$ cat config.mk
export PLATFORM = asap7
export DESIGN_NAME = bytes_to_dibits_flat
export DESIGN_NICKNAME = d
export VERILOG_FILES = /design/src/rtl/bytes_to_dibits_if.sv /design/src/rtl/bytes_to_dibits.sv /design/src/flat_wrapper.sv
export SDC_FILE = /design/constraint.sdc
export NUM_CORES = 1
export LEC_CHECK = 0
export BUFFER_PORTS_ARGS = -buffer_cell BUFx2_ASAP7_75t_R
export CAP_MARGIN = 20
export CORE_MARGIN = 2
export CORE_UTILIZATION = 61
export CORNER = TC
export CTS_CLUSTER_DIAMETER = 25
export DETAILED_ROUTE_END_ITERATION = 8
export PLACE_DENSITY_LB_ADDON = 0.15
export SLEW_MARGIN = 20
export SYNTH_ARGS = -nofsm -noshare
export SYNTH_HDL_FRONTEND = slang
export SYNTH_SLANG_ARGS = --single-unit
$ cat constraint.sdc
# times in ps, capacitances in fF
create_clock -name clk -period 470 [get_ports clk]
set_clock_uncertainty 15 [all_clocks]
set_input_delay 94 -clock clk [delete_from_list [all_inputs] [get_ports clk]]
set_output_delay 94 -clock clk [all_outputs]
set_load 0.5 [all_outputs]
$ cat src/rtl/bytes_to_dibits_if.sv
// Byte-in / dibit-out bus of the transmit serializer.
// slave is the serializer side, master is the byte source and dibit sink.
interface bytes_to_dibits_if;
  logic       inclk;
  logic [7:0] in;
  logic       done_in;
  logic       in_ready;
  logic [1:0] out;
  logic       outclk;
  logic       done_out;
  logic       overflow;
  logic       busy;

  modport slave (
    input  inclk, in, done_in,
    output in_ready, out, outclk, done_out, overflow, busy
  );

  modport master (
    output inclk, in, done_in,
    input  in_ready, out, outclk, done_out, overflow, busy
  );
endinterface

$ cat src/rtl/bytes_to_dibits.sv
// Serializes bytes from a 2-entry FIFO into a paced dibit stream, LSB dibit first.
// A byte's done marker rides along and pulses done_out with that byte's final dibit.
module bytes_to_dibits #(
  parameter int DIBIT_PERIOD = 2
) (
  input  logic              clk,
  input  logic              reset,
  bytes_to_dibits_if.slave  bus
);
  localparam int PW = (DIBIT_PERIOD > 1) ? $clog2(DIBIT_PERIOD) : 1;
  localparam logic [PW-1:0] PACE_LAST = PW'(DIBIT_PERIOD - 1);

  typedef enum logic {IDLE, SHIFT} state_t;
  typedef struct packed {
    logic       done;
    logic [7:0] data;
  } entry_t;

  entry_t        mem_q [2];
  logic          wr_ptr_q, rd_ptr_q;
  logic [1:0]    count_q;
  state_t        state_q, state_d;
  logic [7:0]    sh_q, sh_d;
  logic          done_flag_q, done_flag_d;
  logic [PW-1:0] pace_q, pace_d;
  logic [1:0]    dcnt_q, dcnt_d;
  logic [1:0]    out_q, out_d;
  logic          outclk_q, outclk_d;
  logic          done_out_q, done_out_d;
  logic          overflow_q;
  logic          push, pop;
  entry_t        head;

  assign bus.in_ready = !reset && (count_q != 2'd2);
  assign push         = bus.inclk && bus.in_ready;
  assign head         = mem_q[rd_ptr_q];

  // NOTE: every always_comb output gets a default first so no path can infer a latch.
  always_comb begin
    state_d     = state_q;
    sh_d        = sh_q;
    done_flag_d = done_flag_q;
    pace_d      = pace_q;
    dcnt_d      = dcnt_q;
    out_d       = out_q;
    outclk_d    = 1'b0;
    done_out_d  = 1'b0;
    pop         = 1'b0;
    case (state_q)
      IDLE: begin
        if (count_q != 2'd0) begin
          pop         = 1'b1;
          sh_d        = head.data;
          done_flag_d = head.done;
          pace_d      = '0;
          dcnt_d      = 2'd0;
          state_d     = SHIFT;
        end
      end
      SHIFT: begin
        pace_d = (pace_q == PACE_LAST) ? '0 : pace_q + PW'(1);
        if (pace_q == '0) begin
          out_d    = sh_q[1:0];
          outclk_d = 1'b1;
          sh_d     = sh_q >> 2;
          dcnt_d   = dcnt_q + 2'd1;
          if (dcnt_q == 2'd3) begin
            done_out_d = done_flag_q;
            // Refill on the last emission so the next byte keeps the same pacing.
            if (count_q != 2'd0) begin
              pop         = 1'b1;
              sh_d        = head.data;
              done_flag_d = head.done;
            end else begin
              state_d = IDLE;
            end
          end
        end
      end
      default: state_d = IDLE;
    endcase
  end

  // NOTE: state registers use non-blocking assignments so every flop samples pre-edge values.
  always_ff @(posedge clk) begin
    if (reset) begin
      state_q     <= IDLE;
      sh_q        <= 8'd0;
      done_flag_q <= 1'b0;
      pace_q      <= '0;
      dcnt_q      <= 2'd0;
      out_q       <= 2'd0;
      outclk_q    <= 1'b0;
      done_out_q  <= 1'b0;
      overflow_q  <= 1'b0;
      count_q     <= 2'd0;
      wr_ptr_q    <= 1'b0;
      rd_ptr_q    <= 1'b0;
    end else begin
      state_q     <= state_d;
      sh_q        <= sh_d;
      done_flag_q <= done_flag_d;
      pace_q      <= pace_d;
      dcnt_q      <= dcnt_d;
      out_q       <= out_d;
      outclk_q    <= outclk_d;
      done_out_q  <= done_out_d;
      overflow_q  <= bus.inclk && !bus.in_ready;
      count_q     <= count_q + {1'b0, push} - {1'b0, pop};
      if (push) wr_ptr_q <= ~wr_ptr_q;
      if (pop)  rd_ptr_q <= ~rd_ptr_q;
    end
  end

  // NOTE: FIFO storage is not reset; count_q alone decides which entries are valid.
  always_ff @(posedge clk) begin
    if (push) mem_q[wr_ptr_q] <= {bus.done_in, bus.in};
  end

  assign bus.out      = out_q;
  assign bus.outclk   = outclk_q;
  assign bus.done_out = done_out_q;
  assign bus.overflow = overflow_q;
  assign bus.busy     = (state_q != IDLE) || (count_q != 2'd0);
endmodule
$ cat src/flat_wrapper.sv
// flat-port wrapper written by rule: the top's interface ports become plain ports
module bytes_to_dibits_flat 
#(
  parameter int DIBIT_PERIOD = 2
)
  (clk, reset, bus_inclk, bus_in, bus_done_in, bus_in_ready, bus_out, bus_outclk, bus_done_out, bus_overflow, bus_busy);
  bytes_to_dibits_if bus_i ();
  input  logic clk;
  input  logic reset;
  input wire logic [$bits(bus_i.inclk)-1:0] bus_inclk;
  input wire logic [$bits(bus_i.in)-1:0] bus_in;
  input wire logic [$bits(bus_i.done_in)-1:0] bus_done_in;
  output wire logic [$bits(bus_i.in_ready)-1:0] bus_in_ready;
  output wire logic [$bits(bus_i.out)-1:0] bus_out;
  output wire logic [$bits(bus_i.outclk)-1:0] bus_outclk;
  output wire logic [$bits(bus_i.done_out)-1:0] bus_done_out;
  output wire logic [$bits(bus_i.overflow)-1:0] bus_overflow;
  output wire logic [$bits(bus_i.busy)-1:0] bus_busy;
  assign bus_i.inclk = bus_inclk;
  assign bus_i.in = bus_in;
  assign bus_i.done_in = bus_done_in;
  assign bus_in_ready = bus_i.in_ready;
  assign bus_out = bus_i.out;
  assign bus_outclk = bus_i.outclk;
  assign bus_done_out = bus_i.done_out;
  assign bus_overflow = bus_i.overflow;
  assign bus_busy = bus_i.busy;
  bytes_to_dibits #(.DIBIT_PERIOD(DIBIT_PERIOD)) u_core (.clk(clk), .reset(reset), .bus(bus_i));
endmodule
$ cat asap7_excerpts/config.mk
# From asap7/config.mk (excerpt)
# A value set with ?= is a default, which the design's own settings replace.
export DONT_USE_CELLS          = *x1p*_ASAP7* *xp*_ASAP7*
export DONT_USE_CELLS          += SDF* ICG*
export PLACE_DENSITY ?= 0.60
export MIN_ROUTING_LAYER       ?= M2
export MIN_CLK_ROUTING_LAYER   ?= M4
export MAX_ROUTING_LAYER       ?= M7
$ cat asap7_excerpts/tech.lef
# From asap7/lef/asap7_tech_1x_201209.lef (excerpt)
LAYER M1
  TYPE ROUTING ;
  DIRECTION VERTICAL ;
  PITCH 0.036 ;
  WIDTH 0.018 ;
END M1
LAYER M2
  TYPE ROUTING ;
  DIRECTION HORIZONTAL ;
  WIDTH 0.018 ;
  PITCH 0.045 0.036 ;
END M2
LAYER M3
  TYPE ROUTING ;
  DIRECTION VERTICAL ;
  PITCH 0.036 ;
  WIDTH 0.018 ;
END M3
LAYER M4
  TYPE ROUTING ;
  DIRECTION HORIZONTAL ;
  PITCH 0.048 ;
  WIDTH 0.024 ;
END M4
LAYER M5
  TYPE ROUTING ;
  DIRECTION VERTICAL ;
  PITCH 0.048 ;
  WIDTH 0.024 ;
END M5
LAYER M6
  TYPE ROUTING ;
  DIRECTION HORIZONTAL ;
  PITCH 0.064 ;
  WIDTH 0.032 ;
END M6
LAYER M7
  TYPE ROUTING ;
  DIRECTION VERTICAL ;
  PITCH 0.064 ;
  WIDTH 0.032 ;
  TYPE ROUTING ;
  DIRECTION VERTICAL ;
END M7
# From asap7/lef/asap7sc7p5t_28_R_1x_220121a.lef (excerpt)
SITE asap7sc7p5t
  CLASS CORE ;
  SIZE 0.054 BY 0.270 ;
END asap7sc7p5t
$ cat asap7_excerpts/setRC.tcl
# From asap7/setRC.tcl (excerpt)
# Resistance in kohm and capacitance in fF, per um of wire. Final timing uses extracted values instead.
set_layer_rc -layer M2 -resistance 4.62311E-02 -capacitance 1.84542E-01
set_layer_rc -layer M3 -resistance 3.63251E-02 -capacitance 1.53955E-01
set_layer_rc -layer M4 -resistance 2.03083E-02 -capacitance 1.89434E-01
set_layer_rc -layer M5 -resistance 1.93005E-02 -capacitance 1.71593E-01
set_layer_rc -layer M6 -resistance 1.18619E-02 -capacitance 1.76146E-01
set_layer_rc -layer M7 -resistance 1.25311E-02 -capacitance 1.47030E-01
set_wire_rc -signal -resistance 3.23151E-02 -capacitance 1.73323E-01
set_wire_rc -clock -resistance 5.13971E-02 -capacitance 1.44549E-01
$ cat asap7_excerpts/cells.lib
/* Parts of the Liberty data used for synthesis and timing (excerpt, values as in the source).
   Cells: for some kinds of gate, the type with the most total area after synthesis of run 1. It
   also covers part of the worst setup path after synthesis of run 1. Delay tables are given for
   some arcs of that path. Of an arc's conditions, only those that set its delay on the path are
   kept. Further tables are examples, with their first few index points only. Units and nominal
   conditions, the same in each file, are given once. Other cells, attributes and tables are
   omitted. */
/* asap7/lib/NLDM/asap7sc7p5t_AO_RVT_TT_nldm_211120.lib.gz */
library (asap7sc7p5t_AO_RVT_TT_nldm_211120) {
  delay_model : table_lookup;
  capacitive_load_unit (1,ff);
  leakage_power_unit : "1pW";
  time_unit : "1ps";
  voltage_unit : "1V";
  nom_temperature : 25;
  nom_voltage : 0.7;
  operating_conditions (PVT_0P7V_25C) {
    process : 1;
    temperature : 25;
    voltage : 0.7;
  }
  lu_table_template (delay_template_7x7_x1) {
    variable_1 : input_net_transition;
    variable_2 : total_output_net_capacitance;
  }
  cell (AO21x1_ASAP7_75t_R) {
    area : 0.08748;
    leakage_power () {
      value : 121.333;
    }
    pin (Y) {
      direction : output;
      function : "(A1 * A2) + (B)";
      timing () {
        related_pin : "A2";
        timing_sense : positive_unate;
        timing_type : combinational;
        cell_rise (delay_template_7x7_x1) {
          index_1 ("5, 10, 20, 40, 80, 160, 320");
          index_2 ("0.72, 1.44, 2.88, 5.76, 11.52, 23.04, 46.08");
          values ( \
            "16.8038, 20.1051, 26.1078, 37.6107, 60.3662, 105.754, 196.461", \
            "18.3292, 21.6238, 27.6304, 39.1432, 61.905, 107.305, 198.041", \
            "21.2231, 24.5057, 30.5382, 42.0399, 64.8235, 110.225, 200.943", \
            "25.2341, 28.6033, 34.7902, 46.37, 69.168, 114.581, 205.303", \
            "30.7877, 34.2057, 40.339, 51.9906, 75.0325, 120.461, 211.18", \
            "38.0617, 41.5957, 47.7751, 59.34, 82.2048, 127.989, 218.891", \
            "47.2921, 51.3045, 57.6855, 69.2553, 92.0466, 137.555, 229.176" \
          );
        }
      }
    }
    pin (A1) {
      direction : input;
      capacitance : 0.556025;
    }
    pin (A2) {
      direction : input;
      capacitance : 0.57002;
    }
    pin (B) {
      direction : input;
      capacitance : 0.570737;
    }
  }
}
/* asap7/lib/NLDM/asap7sc7p5t_OA_RVT_TT_nldm_211120.lib.gz */
library (asap7sc7p5t_OA_RVT_TT_nldm_211120) {
  lu_table_template (delay_template_7x7_x1) {
    variable_1 : input_net_transition;
    variable_2 : total_output_net_capacitance;
  }
  cell (OA211x2_ASAP7_75t_R) {
    area : 0.11664;
    pin (Y) {
      direction : output;
      function : "(A1 * B * C) + (A2 * B * C)";
      timing () {
        related_pin : "B";
        timing_sense : positive_unate;
        timing_type : combinational;
        when : "(A1 * A2 * C)";
        cell_fall (delay_template_7x7_x1) {
          index_1 ("5, 10, 20, 40, 80, 160, 320");
          index_2 ("1.44, 2.88, 5.76, 11.52, 23.04, 46.08, 92.16");
          values ( \
            "35.09, 39.0991, 45.5272, 56.2338, 75.6081, 113.393, 188.486", \
            "36.8354, 40.8781, 47.2683, 57.9714, 77.4708, 115.231, 190.341", \
            "40.1358, 44.159, 50.5925, 61.3056, 80.8182, 118.601, 193.693", \
            "47.7278, 51.6978, 58.1822, 68.9126, 88.4301, 126.244, 201.343", \
            "61.6576, 65.7377, 72.195, 82.9658, 102.491, 140.269, 215.308", \
            "82.877, 87.5061, 94.5731, 105.796, 125.486, 163.275, 238.28", \
            "113.474, 118.779, 126.622, 138.773, 158.961, 196.839, 271.905" \
          );
        }
      }
    }
    pin (A1) {
      direction : input;
      capacitance : 0.488092;
    }
    pin (A2) {
      direction : input;
      capacitance : 0.516908;
    }
    pin (B) {
      direction : input;
      capacitance : 0.393812;
    }
    pin (C) {
      direction : input;
      capacitance : 0.404454;
    }
  }
}
/* asap7/lib/NLDM/asap7sc7p5t_SEQ_RVT_TT_nldm_220123.lib */
library (asap7sc7p5t_SEQ_RVT_TT_nldm_220123) {
  power_lut_template (passive_power_template_7x1) {
    variable_1 : input_transition_time;
  }
  cell (DFFHQNx1_ASAP7_75t_R) {
    area : 0.2916;
    leakage_power () {
      value : 229.737;
    }
    pin (QN) {
      direction : output;
      function : "IQN";
    }
    pin (CLK) {
      direction : input;
      capacitance : 0.474736;
      internal_power () {
        when : "(!D * !QN)";
        fall_power (passive_power_template_7x1) {
          index_1 ("5, 10, 20");
          values ( \
            "0.573837, 0.570405, 0.564506" \
          );
        }
      }
    }
    pin (D) {
      direction : input;
      capacitance : 0.558822;
    }
    ff (IQN,IQNN) {
      clocked_on : "CLK";
      next_state : "!D";
    }
  }
}
/* asap7/lib/NLDM/asap7sc7p5t_SIMPLE_RVT_TT_nldm_211120.lib.gz */
library (asap7sc7p5t_SIMPLE_RVT_TT_nldm_211120) {
  power_lut_template (power_template_7x7_x1) {
    variable_1 : input_transition_time;
    variable_2 : total_output_net_capacitance;
  }
  cell (AND3x1_ASAP7_75t_R) {
    area : 0.08748;
    leakage_power () {
      value : 100.76;
    }
    pin (Y) {
      direction : output;
      function : "(A * B * C)";
      internal_power () {
        related_pin : "C";
        rise_power (power_template_7x7_x1) {
          index_1 ("5, 10, 20");
          index_2 ("0.72, 1.44, 2.88");
          values ( \
            "0.0961498, 0.100344, 0.104852", \
            "0.092988, 0.09699, 0.101525", \
            "0.0883267, 0.0919577, 0.0942104" \
          );
        }
      }
    }
    pin (A) {
      direction : input;
      capacitance : 0.589755;
    }
    pin (B) {
      direction : input;
      capacitance : 0.553015;
    }
    pin (C) {
      direction : input;
      capacitance : 0.55229;
    }
  }
}
-- After elaboration in Yosys (flattened, before gate mapping)
Memories as Yosys holds them, arrays and structs flattened. A register that Yosys moved wholly into a read port is not among the register bits.
Index checks and enable logic that the tools add are counted.
Widths: inputs -> output; s select.
- bits in registers: 22
- bits in writable memories: 18
- memories: 1
- output and inout bits: 7
- reductions and logical operators: 12
- bitwise operators: 5
- eq/ne operators: 5
- add/sub/neg operators: 4
- muxes and demuxes: 27
- memories (memory ; depth ; bits a word ; read ports ; clocked after memory_dff ; wr ports ; line ; text):
    u_core.mem_q ; 2 ; 9 ; 1 ; 1 ; 1 ; bytes_to_dibits.sv:19 ; entry_t mem_q [2];
- operators by type and width (operator ; number):
    $mux 8 ; 4
    $pmux 8 s2 ; 1
    $mux 1 ; 15
    $pmux 1 s2 ; 4
    $ne 2x2->1 const B ; 3
    $reduce_and 2->1 ; 3
    $not 1->1 ; 5
    $mux 2 ; 2
    $pmux 2 s2 ; 1
    $reduce_or 4->1 ; 1
    $logic_and 1x1->1 ; 3
    $add 2x1->2 ; 1
    $add 2x1->2 const B ; 1
    $eq 2x2->1 const B ; 1
    $logic_not 1->1 ; 2
    $ne 2x1->1 const B ; 1
    $reduce_bool 2->1 ; 1
    $reduce_or 2->1 ; 1
    $sub 2x1->2 ; 1
    $add 1x1->1 const B ; 1
    $logic_or 1x1->1 ; 1

-- Depth between registers and ports, before layout
Gate-level depths: netlist of run 1.
- depth in word-level cells: 7
- depth in mapped cells: 5

-- Worst setup path before layout of run 1
No wires, ideal clock.
- kind: input-to-reg
- from: input reset
- to: memory u_core.mem_q[0][0] in the netlist's numbering
- path buffers: 1
- setup time: 20.1 ps
- stages: 5
- data required time: 434.9 ps
- arrival time: 226.6 ps
- path slack: 208.3 ps
- path through: INVx1 -> OA211x2 -> BUFx3 -> NAND2x2 -> AO21x1
- word-level cells in the longest chain between the ends: 5
- RTL lines (what ; line ; text):
    start: declaration ; flat_wrapper.sv:9 ; input logic reset;
    $logic_not 1->1 ; bytes_to_dibits.sv:34 ; assign bus.in_ready = !reset && (count_q != 2'd2);
    $logic_and 1x1->1 ; bytes_to_dibits.sv:34 ;
    $logic_and 1x1->1 ; bytes_to_dibits.sv:35 ; assign push = bus.inclk && bus.in_ready;
    $mux 1 ; bytes_to_dibits.sv:117 ; if (push) mem_q[wr_ptr_q] <= {bus.done_in, bus.in};
    $mux 1 (not written as such) ; bytes_to_dibits.sv:117 ;
    end: declaration ; bytes_to_dibits.sv:19 ;
No other way between the ends.

-- Worst setup path after layout of run 1
- from: register u_core.count_q[1]
- to: output bus_in_ready
- word-level cells in the longest chain between the ends: 2
- RTL lines (what ; line ; text):
    start: declaration ; bytes_to_dibits.sv:21 ; logic [1:0] count_q;
    start signal: assignment ; bytes_to_dibits.sv:109 ; count_q <= count_q + {1'b0, push} - {1'b0, pop};
    $ne 2x2->1 ; bytes_to_dibits.sv:34 ;
    $logic_and 1x1->1 ; bytes_to_dibits.sv:34 ;
    end: declaration ; flat_wrapper.sv:13 ; output wire logic [$bits(bus_i.in_ready)-1:0] bus_in_ready;
No other way between the ends.

-- Use of the excerpt's cells after synthesis of run 1
- cells by type (library cell ; number ; area of all instances (um^2)):
    DFFHQNx1 ; 41 ; 11.956
    AND3x1 ; 24 ; 2.100
    AO21x1 ; 21 ; 1.837
    OA211x2 ; 15 ; 1.750
    other types (21) ; 101 ; 9.273
    all cells ; 202 ; 26.915

-- Slew, load and delay along the worst setup path after synthesis of run 1
No wires, ideal clock.
- kind: input-to-reg
- arrival at the input port: 94.0 ps
- arc by arc (library cell ; timing arc ; edge in and out ; input slew (ps) ; fanout ; load capacitance (fF) ; cell delay (ps)):
    INVx1 ; A -> Y ; rise -> fall ; 0.0 ; 9 ; 4.09 ; 15.3
    OA211x2 ; B -> Y ; fall -> fall ; 28.8 ; 2 ; 1.16 ; 42.7
    BUFx3 ; A -> Y ; fall -> fall ; 14.6 ; 10 ; 8.39 ; 29.0
    NAND2x2 ; B -> Y ; fall -> rise ; 23.2 ; 9 ; 5.13 ; 22.6
    AO21x1 ; A2 -> Y ; rise -> rise ; 32.5 ; 1 ; 0.56 ; 23.0
- arrival time: 226.6 ps
- data required time: 434.9 ps
- path slack: 208.3 ps

==> results.md, run 1 <==
- Final Setup Violations: 0
- Post-synth net total: 214
- Post-synth ARST share: 0%
- Clock root buffer master: BUFx2
- Via density: between 6 and 7
- P&R area growth vs syn: 9.370%
- Synth unique cells: 25
- Clock Sinks: 41
- Std cell rows: 24
- Num CTS Buffers: 5
- Most frequent cell after synthesis: DFFHQNx1
- Top-area cell type share of the netlist area: about 44%
- Max capacitance violation total: 0
- CP delay by family, top: flip-flops
- WL final: 466 µm
- Crit path largest cell delay: slightly below 90 ps
- Maximum level of the CTS H-tree: 2
- R2r setup slk: 191 ps
- Bufs on Longest Clock Path: 2
- Crit path max-delay cell type: DFFHQNx1
- Later-pin clock latency in the skew report: roughly 54 ps
- Number of synthesis warnings: 1
- Worst EP arrival: 229 ps
- Synth area leader: DFFHQNx1
- Drt initial violations: 84
- Detail Placement HPWL: ~360 µm
- Chip width: about 11 µm
- P_leak: between 20 and 25 nW
- Worst path required time: about 360 ps
- Tmin final: approximately 340 ps
- Max Slew Vio Count: 0
- RSZ-0062 raised after global routing: no
- # port buffers: 18
- Die footprint: ~110 µm²
- Hold buffers post-CTS: 0
- Total global-route track usage: about 5.2%
- DRC Markers: 0
- Starting density of the core: between 60% and 70%
- CP max FO: 8
- Grt ovf: 0
- Fin. Hold Viols: 0
- Final hold slack: 41.62 ps
- Rel. slew slack: about 70%
- GPL Wtd Cong: between 0.5 and 0.6
- Min-Delay Path Class: register to register
- Synth cell count leaders: DFFHQNx1 (41), INVx1 (35), AND3x1 (24)
- Worst-margin pin slew: 100.2 ps
- Mapped Avg Cell Area: 0.1332 µm²
- Synthesized area: 26.92 µm²
- WS Path Type: register to primary output
- Largest net degree at the start of global routing: 21
- Pwr dens: 8811 nW/µm²
- Cells after Synth: around 200
- Critical path endpoint category: primary output
- Setup crit start kind: register
- Main synth FF type: DFFHQNx1
- Worst-path clk slew: between 30 and 40 ps
- Die H: roughly 11 µm
- First-pass GRT wire length: between 700 and 800 µm
- Top Ports: 19
- WL/cell: ~1.8 µm
- ANT nets after route: 0
- Synthesis-stage register bit count: between 40 and 50
- Buf/Inv on CP: 2
- Seq/Total Area, Yosys: between 40 and 50%
- CTS tree: built
- CORE AREA: about 43 µm²
- Setup TNS: 0 ps
- Final nets: 230
- Tot Pwr: 0.2594 mW
- CTS resizes: 0
- Share of cells above drive strength 1: a little under a third
- Pre-Repair DR Iteration Count: 4
- FMAX: 2963 MHz
- Synth area leaders: DFFHQNx1 (44%), AND3x1 (7.8%), AO21x1 (6.8%)
- Worst path cell trace: INVx1 > AND2x2 > NOR2x1 > BUFx2
- Final worst-path cycle share: a little under three quarters
- Vias post-DR: about 1.8k
- Post-CTS Setup Inserts: 0
- Outcome: completed
- # diodes: 0
- Peak VDD IR: about 1.4 mV
- Vias in the first global route: between 1.5k and 2k
[per-layer routing]
metal | GRT usage, % | vias up | wire length, µm
M4 | 1.862 | 25 | 48
M6 | 0 | 0 | 0
M3 | 9.430 | 117 | 220
M5 | 2.064 | 0 | 22
M2 | 11.85 | 950 | 174
M7 | 0 | - | 0
M1 | - | 723 | -
[registers in the layout, summed over array words and instances, names as in the netlist, 2 cells and up, named ones only]
| name | cells |
|---|---|
| u_core.mem_q | 18 |
| u_core.dcnt_q | 2 |
| u_core.count_q | 2 |
| u_core.bus.out | 2 |
| u_core.sh_q | 8 |
[per-stage QoR]
stage                     std cells  worst slack, ps  util, %  cell area [µm²]
after floorplan                 202            208.3        -            26.91
after global placement          259            153.0    67.66            28.88
after detailed placement        259            148.5    67.66            28.88
after CTS                       266            131.1    68.95            29.44
after global routing            266            122.4    68.95            29.44
final                           266            132.5    68.95            29.44
[where the power goes]
group	switching (mW)	leakage, nW	internal, mW
logic	0.0295	12.8	0.0360
registers	0.0145	9.29	0.131
clock network	0.0314	0.546	0.0168
total	0.0755	22.6	0.184
[cell families (layout without fill, tap and decap cells)]
family          Yosys count  after routing  share of synthesized area (%)
flops                    41             41                          44.42
xor+xnor                  1              1                         0.5959
buf+inv                  45             61                          8.776
simple gates             53             53                          19.07
compound gates           62             62                          27.14
[layout make-up]
| class | count | area, µm² |
|---|---|---|
| clock buffers | 7 | 0.5540 |
| fillers | 230 | 13.25 |
| inverters | 35 | 1.531 |
| multi-input cells | 116 | 12.60 |
| flip-flops and latches | 41 | 11.96 |
| well taps | 48 | 1.400 |
| repair buffers | 19 | 1.400 |
[cell usage in the layout (no fill, tap or decap), types with 2 or more instances in the layout]
master,netlist,final
AND2x2,11,11
AND3x1,24,24
AO21x1,21,21
AO221x1,7,7
AO32x1,2,2
AOI211x1,6,6
AOI21x1,2,2
BUFx2,7,24
DFFHQNx1,41,41
INVx1,35,35
NAND2x1,7,7
NAND2x2,3,3
NOR2x1,4,4
OA211x2,15,15
OA21x2,6,6
[worst paths after layout]
kind | start | end | cells past startpoint
min reg2reg | u_core.sh_q[5]$_SDFFE_PP0P_ | u_core.sh_q[5]$_SDFFE_PP0P_ | 1
max reg2reg | u_core.count_q[0]$_SDFF_PP0_ | u_core.mem_q[0][7]$_DFFE_PP_ | 4
min | u_core.sh_q[5]$_SDFFE_PP0P_ | u_core.sh_q[5]$_SDFFE_PP0P_ | 1
max | u_core.count_q[1]$_SDFF_PP0_ | bus_in_ready | 4
[worst register-to-register path, stage by stage (launching register included)]
cell and delay, ps:
DFFHQNx1 85, INVx1 32, OA211x2 66, NAND2x2 43, AO21x1 28
No activity file was read; power rests on OpenSTA's default activity.
==> run 2, diff against run 1 <==
--- a/config.mk
+++ b/config.mk
@@ -8,7 +8,7 @@
 export BUFFER_PORTS_ARGS = -buffer_cell BUFx2_ASAP7_75t_R
 export CAP_MARGIN = 20
 export CORE_MARGIN = 2
-export CORE_UTILIZATION = 61
+export CORE_UTILIZATION = 53
 export CORNER = TC
 export CTS_CLUSTER_DIAMETER = 25
 export DETAILED_ROUTE_END_ITERATION = 8
==> constraint.sdc (replaced) <==
# times in ps, capacitances in fF
create_clock -name clk -period 290 [get_ports clk]
set_clock_uncertainty 15 [all_clocks]
set_input_delay 58 -clock clk [delete_from_list [all_inputs] [get_ports clk]]
set_output_delay 58 -clock clk [all_outputs]
set_load 0.5 [all_outputs]
==> run 2 against run 1 <==
- register-to-register slack worse by 170 ps
- critical path depth stayed put
- clock power rose by 100%
- combinational power rose by 74%
- global-route usage fell by 0.36 points
- via count fell by 0.55%
- design area rose by 3.7%
- routed wire length grew 1.5%
- non-clock buffer count rose by 8
- sequential power rose by 59%
- critical path type unchanged
- critical endpoint unchanged
- largest cell class unchanged
- highest routed layer unchanged
==> results.md, run 2 (synthesis results as in run 1) <==
- Pwr dens: 14540 nW/µm² (+65%)
- First-pass GRT wire length: 788 µm (+3.8%)
- Final nets: 238 (+3.5%)
- Worst R2R End: u_core.sh_q[2]$_SDFFE_PP0P_
- Min-Delay Path Class: input pin to register
- Clock share of power: 22.2% (+3.6 points)
- Largest net degree at the start of global routing: 21 (unchanged)
- Vias post-DR: 1805 (-0.55%)
- Internal: 0.3183 mW (+73%)
- Finished Cell Area: 30.52 µm² (+3.7%)
- Worst EP arrival: 206 ps (-22 ps)
- M4 wire len: 40 µm (-17%)
- Final worst-path cycle share: a little over nine tenths
- Final Setup Violations: 0 (unchanged)
- R2R depth: 6 (+2)
- Critical path endpoint category: primary output
- Hold path endpoint: u_core.bus.overflow$_SDFF_PP0_
- Clock root buffer master: BUFx2
- Fin. Hold Viols: 0 (unchanged)
- Grt ovf: 0 (unchanged)
- Share of cells above drive strength 1: 33.48% (+3.2 points)
- # port buffers: 18 (unchanged)
- P_leak: 24.45 nW (+8.2%)
- Max capacitance violation total: 0 (unchanged)
- Worst path required time: 217 ps (-144 ps)
- Setup crit start kind: register
- GPL Wtd Cong: 0.5426 (+3.5%)
- Worst-path clk slew: 38 ps (+3 ps)
- Reg2reg start: u_core.count_q[1]$_SDFF_PP0_
- Clock Sinks: 41 (unchanged)
- WL final: 473 µm (+1.5%)
- HP Start: bus_inclk
- Setup ws final: 10.91 ps (-121.6 ps)
- Die footprint: 123.8 µm² (+9.3%)
- Vias in the first global route: 1711 (+4.2%)
- Std cell rows: 25 (+4.2%)
- Worst-margin pin slew: 98.39 ps (-1.759 ps)
- Detail Placement HPWL: 355.8 µm (-0.59%)
- Routed wl M3: 236 µm (+7.3%)
- Dpl ws: 34.09 ps (-114.4 ps)
- Num CTS Buffers: 5 (unchanged)
- Setup TNS: 0 ps (unchanged)
- Switching power total: 0.1254 mW (+66%)
- Chip width: 11.13 µm (+4.5%)
- Peak VDD IR: 3.460 mV (+140%)
- Total global-route track usage: 4.804% (-0.36 points)
- # diodes: 0 (unchanged)
- Pre-Repair DR Iteration Count: 4 (unchanged)
- Biggest register: u_core.mem_q
- Hold buffers post-CTS: 0 (unchanged)
- M2 WL: 177 µm (+1.7%)
- Part of the power in registers: 52.2% (-3.9 points)
- Most frequent cells in the layout: DFFHQNx1 (40), INVx1 (35), AND3x1 (24), BUFx2 (23), AO21x1 (21)
- Tmin final: between 200 and 300 ps
- P&R area growth vs syn: 13.38%
- Later-pin clock latency in the skew report: 53 ps (about the same)
- Most common cell after layout, fill and taps aside: DFFHQNx1
- WS Path Type: register to primary output
- Die H: 11.13 µm (+4.5%)
- Starting density of the core: 56.37% (-6.7 points)
- WL/cell: 1.708 µm (-2.5%)
- Rel. slew slack: 69.25% (+0.55 points)
- CORE AREA: 47.75 µm² (+12%)
- Max reg flops: 18 (unchanged)
- Hold Crit Depth: 2 (+1)
- Logic pwr share: 25.6% (+0.3 points)
- Outcome: completed
- Max Slew Vio Count: 0 (unchanged)
- R2r setup slk: 21 ps (-171 ps)
- Top Ports: 19 (unchanged)
- Bufs on Longest Clock Path: 2 (unchanged)
- ANT nets after route: 0 (unchanged)
- RSZ-0062 raised after global routing: no
- CTS tree: built
- Largest regs: u_core.mem_q: 18 flops, u_core.sh_q: 8 flops
- DP Area: 29.38 µm² (+1.7%)
- Maximum level of the CTS H-tree: 2 (unchanged)
- Switching Share: 28.26% (-0.83 points)
- Via density: 6.516 (-4.5%)
- DRC Markers: 0 (unchanged)
- Drt initial violations: 62 (-26%)
- Final hold slack: 8.193 ps (-33.43 ps)
- FMAX: between 3000 and 4000 MHz
- CP max FO: 5 (-3)
run 2: cell types whose count changed in the layout (fill, tap and decap cells not counted), sizes merged:
cell,previous run,this run
BUF,26,35
run 2: critical path: stages, from the launching register on:
cell and delay (ps):
DFFHQNx2 74, INVx1 16, AND2x2 28, NOR2x1 12, BUFx2 21
run 2: how the worst max path moves through the flow:
| stage | to | slack [ps] | cells after the start | startpoint |
|---|---|---|---|---|
| finish | bus_in_ready | 11 | 4 | u_core.count_q[1]$_SDFF_PP0_ |
| global route | bus_in_ready | 1 | 4 | u_core.count_q[1]$_SDFF_PP0_ |
| floorplan | u_core.mem_q[0][0]$_DFFE_PP_ | 43 | 5 | u_core.count_q[0]$_SDFF_PP0_ |
| detailed placement | u_core.mem_q[1][1]$_DFFE_PP_ | 34 | 3 | u_core.count_q[1]$_SDFF_PP0_ |
| global placement | u_core.mem_q[1][2]$_DFFE_PP_ | 39 | 3 | u_core.count_q[1]$_SDFF_PP0_ |
| CTS | bus_in_ready | 10 | 4 | u_core.count_q[1]$_SDFF_PP0_ |
run 2: final cells by class:
cell class / count / area [µm²]
fill: 250 / 17.23
multi-input combinational: 116 / 12.60
sequential: 41 / 11.97
timing repair buffer: 27 / 2.158
inverter: 35 / 1.531
tap: 50 / 1.458
clock buffer: 8 / 0.8019
run 2: routing by layer:
metal,GRT usage (%),vias to the layer above,share of wire [%]
M2,10.36,949,37
M1,-,740,-
M6,0,0,0
M5,1.466,0,4.0
M4,1.751,18,8.5
M7,0,-,0
M3,9.642,98,50
run 2: power by group through the flow:
stage	clock [mW]	combinational, mW	sequential [mW]
2_1_floorplan	0	0.0985	0.236
3_3_place_gp	0	0.111	0.239
3_5_place_dp	0	0.112	0.240
4_1_cts	0.0987	0.114	0.232
5_1_grt	0.103	0.119	0.234
6_report	0.0984	0.114	0.232
run 2: per-stage QoR:
stage               util, %  cells  power, mW
floorplan                 -    202     0.3343
global placement      61.53    266     0.3498
detailed placement    61.53    266     0.3516
CTS                   63.91    277     0.4446
global route          63.91    277     0.4565
finish                63.91    277     0.4438
run 2: repair_timing:
action	4_1_cts	5_1_grt
setup buffers	3	0
resized for setup	1	0
setup endpoints to repair	1	0
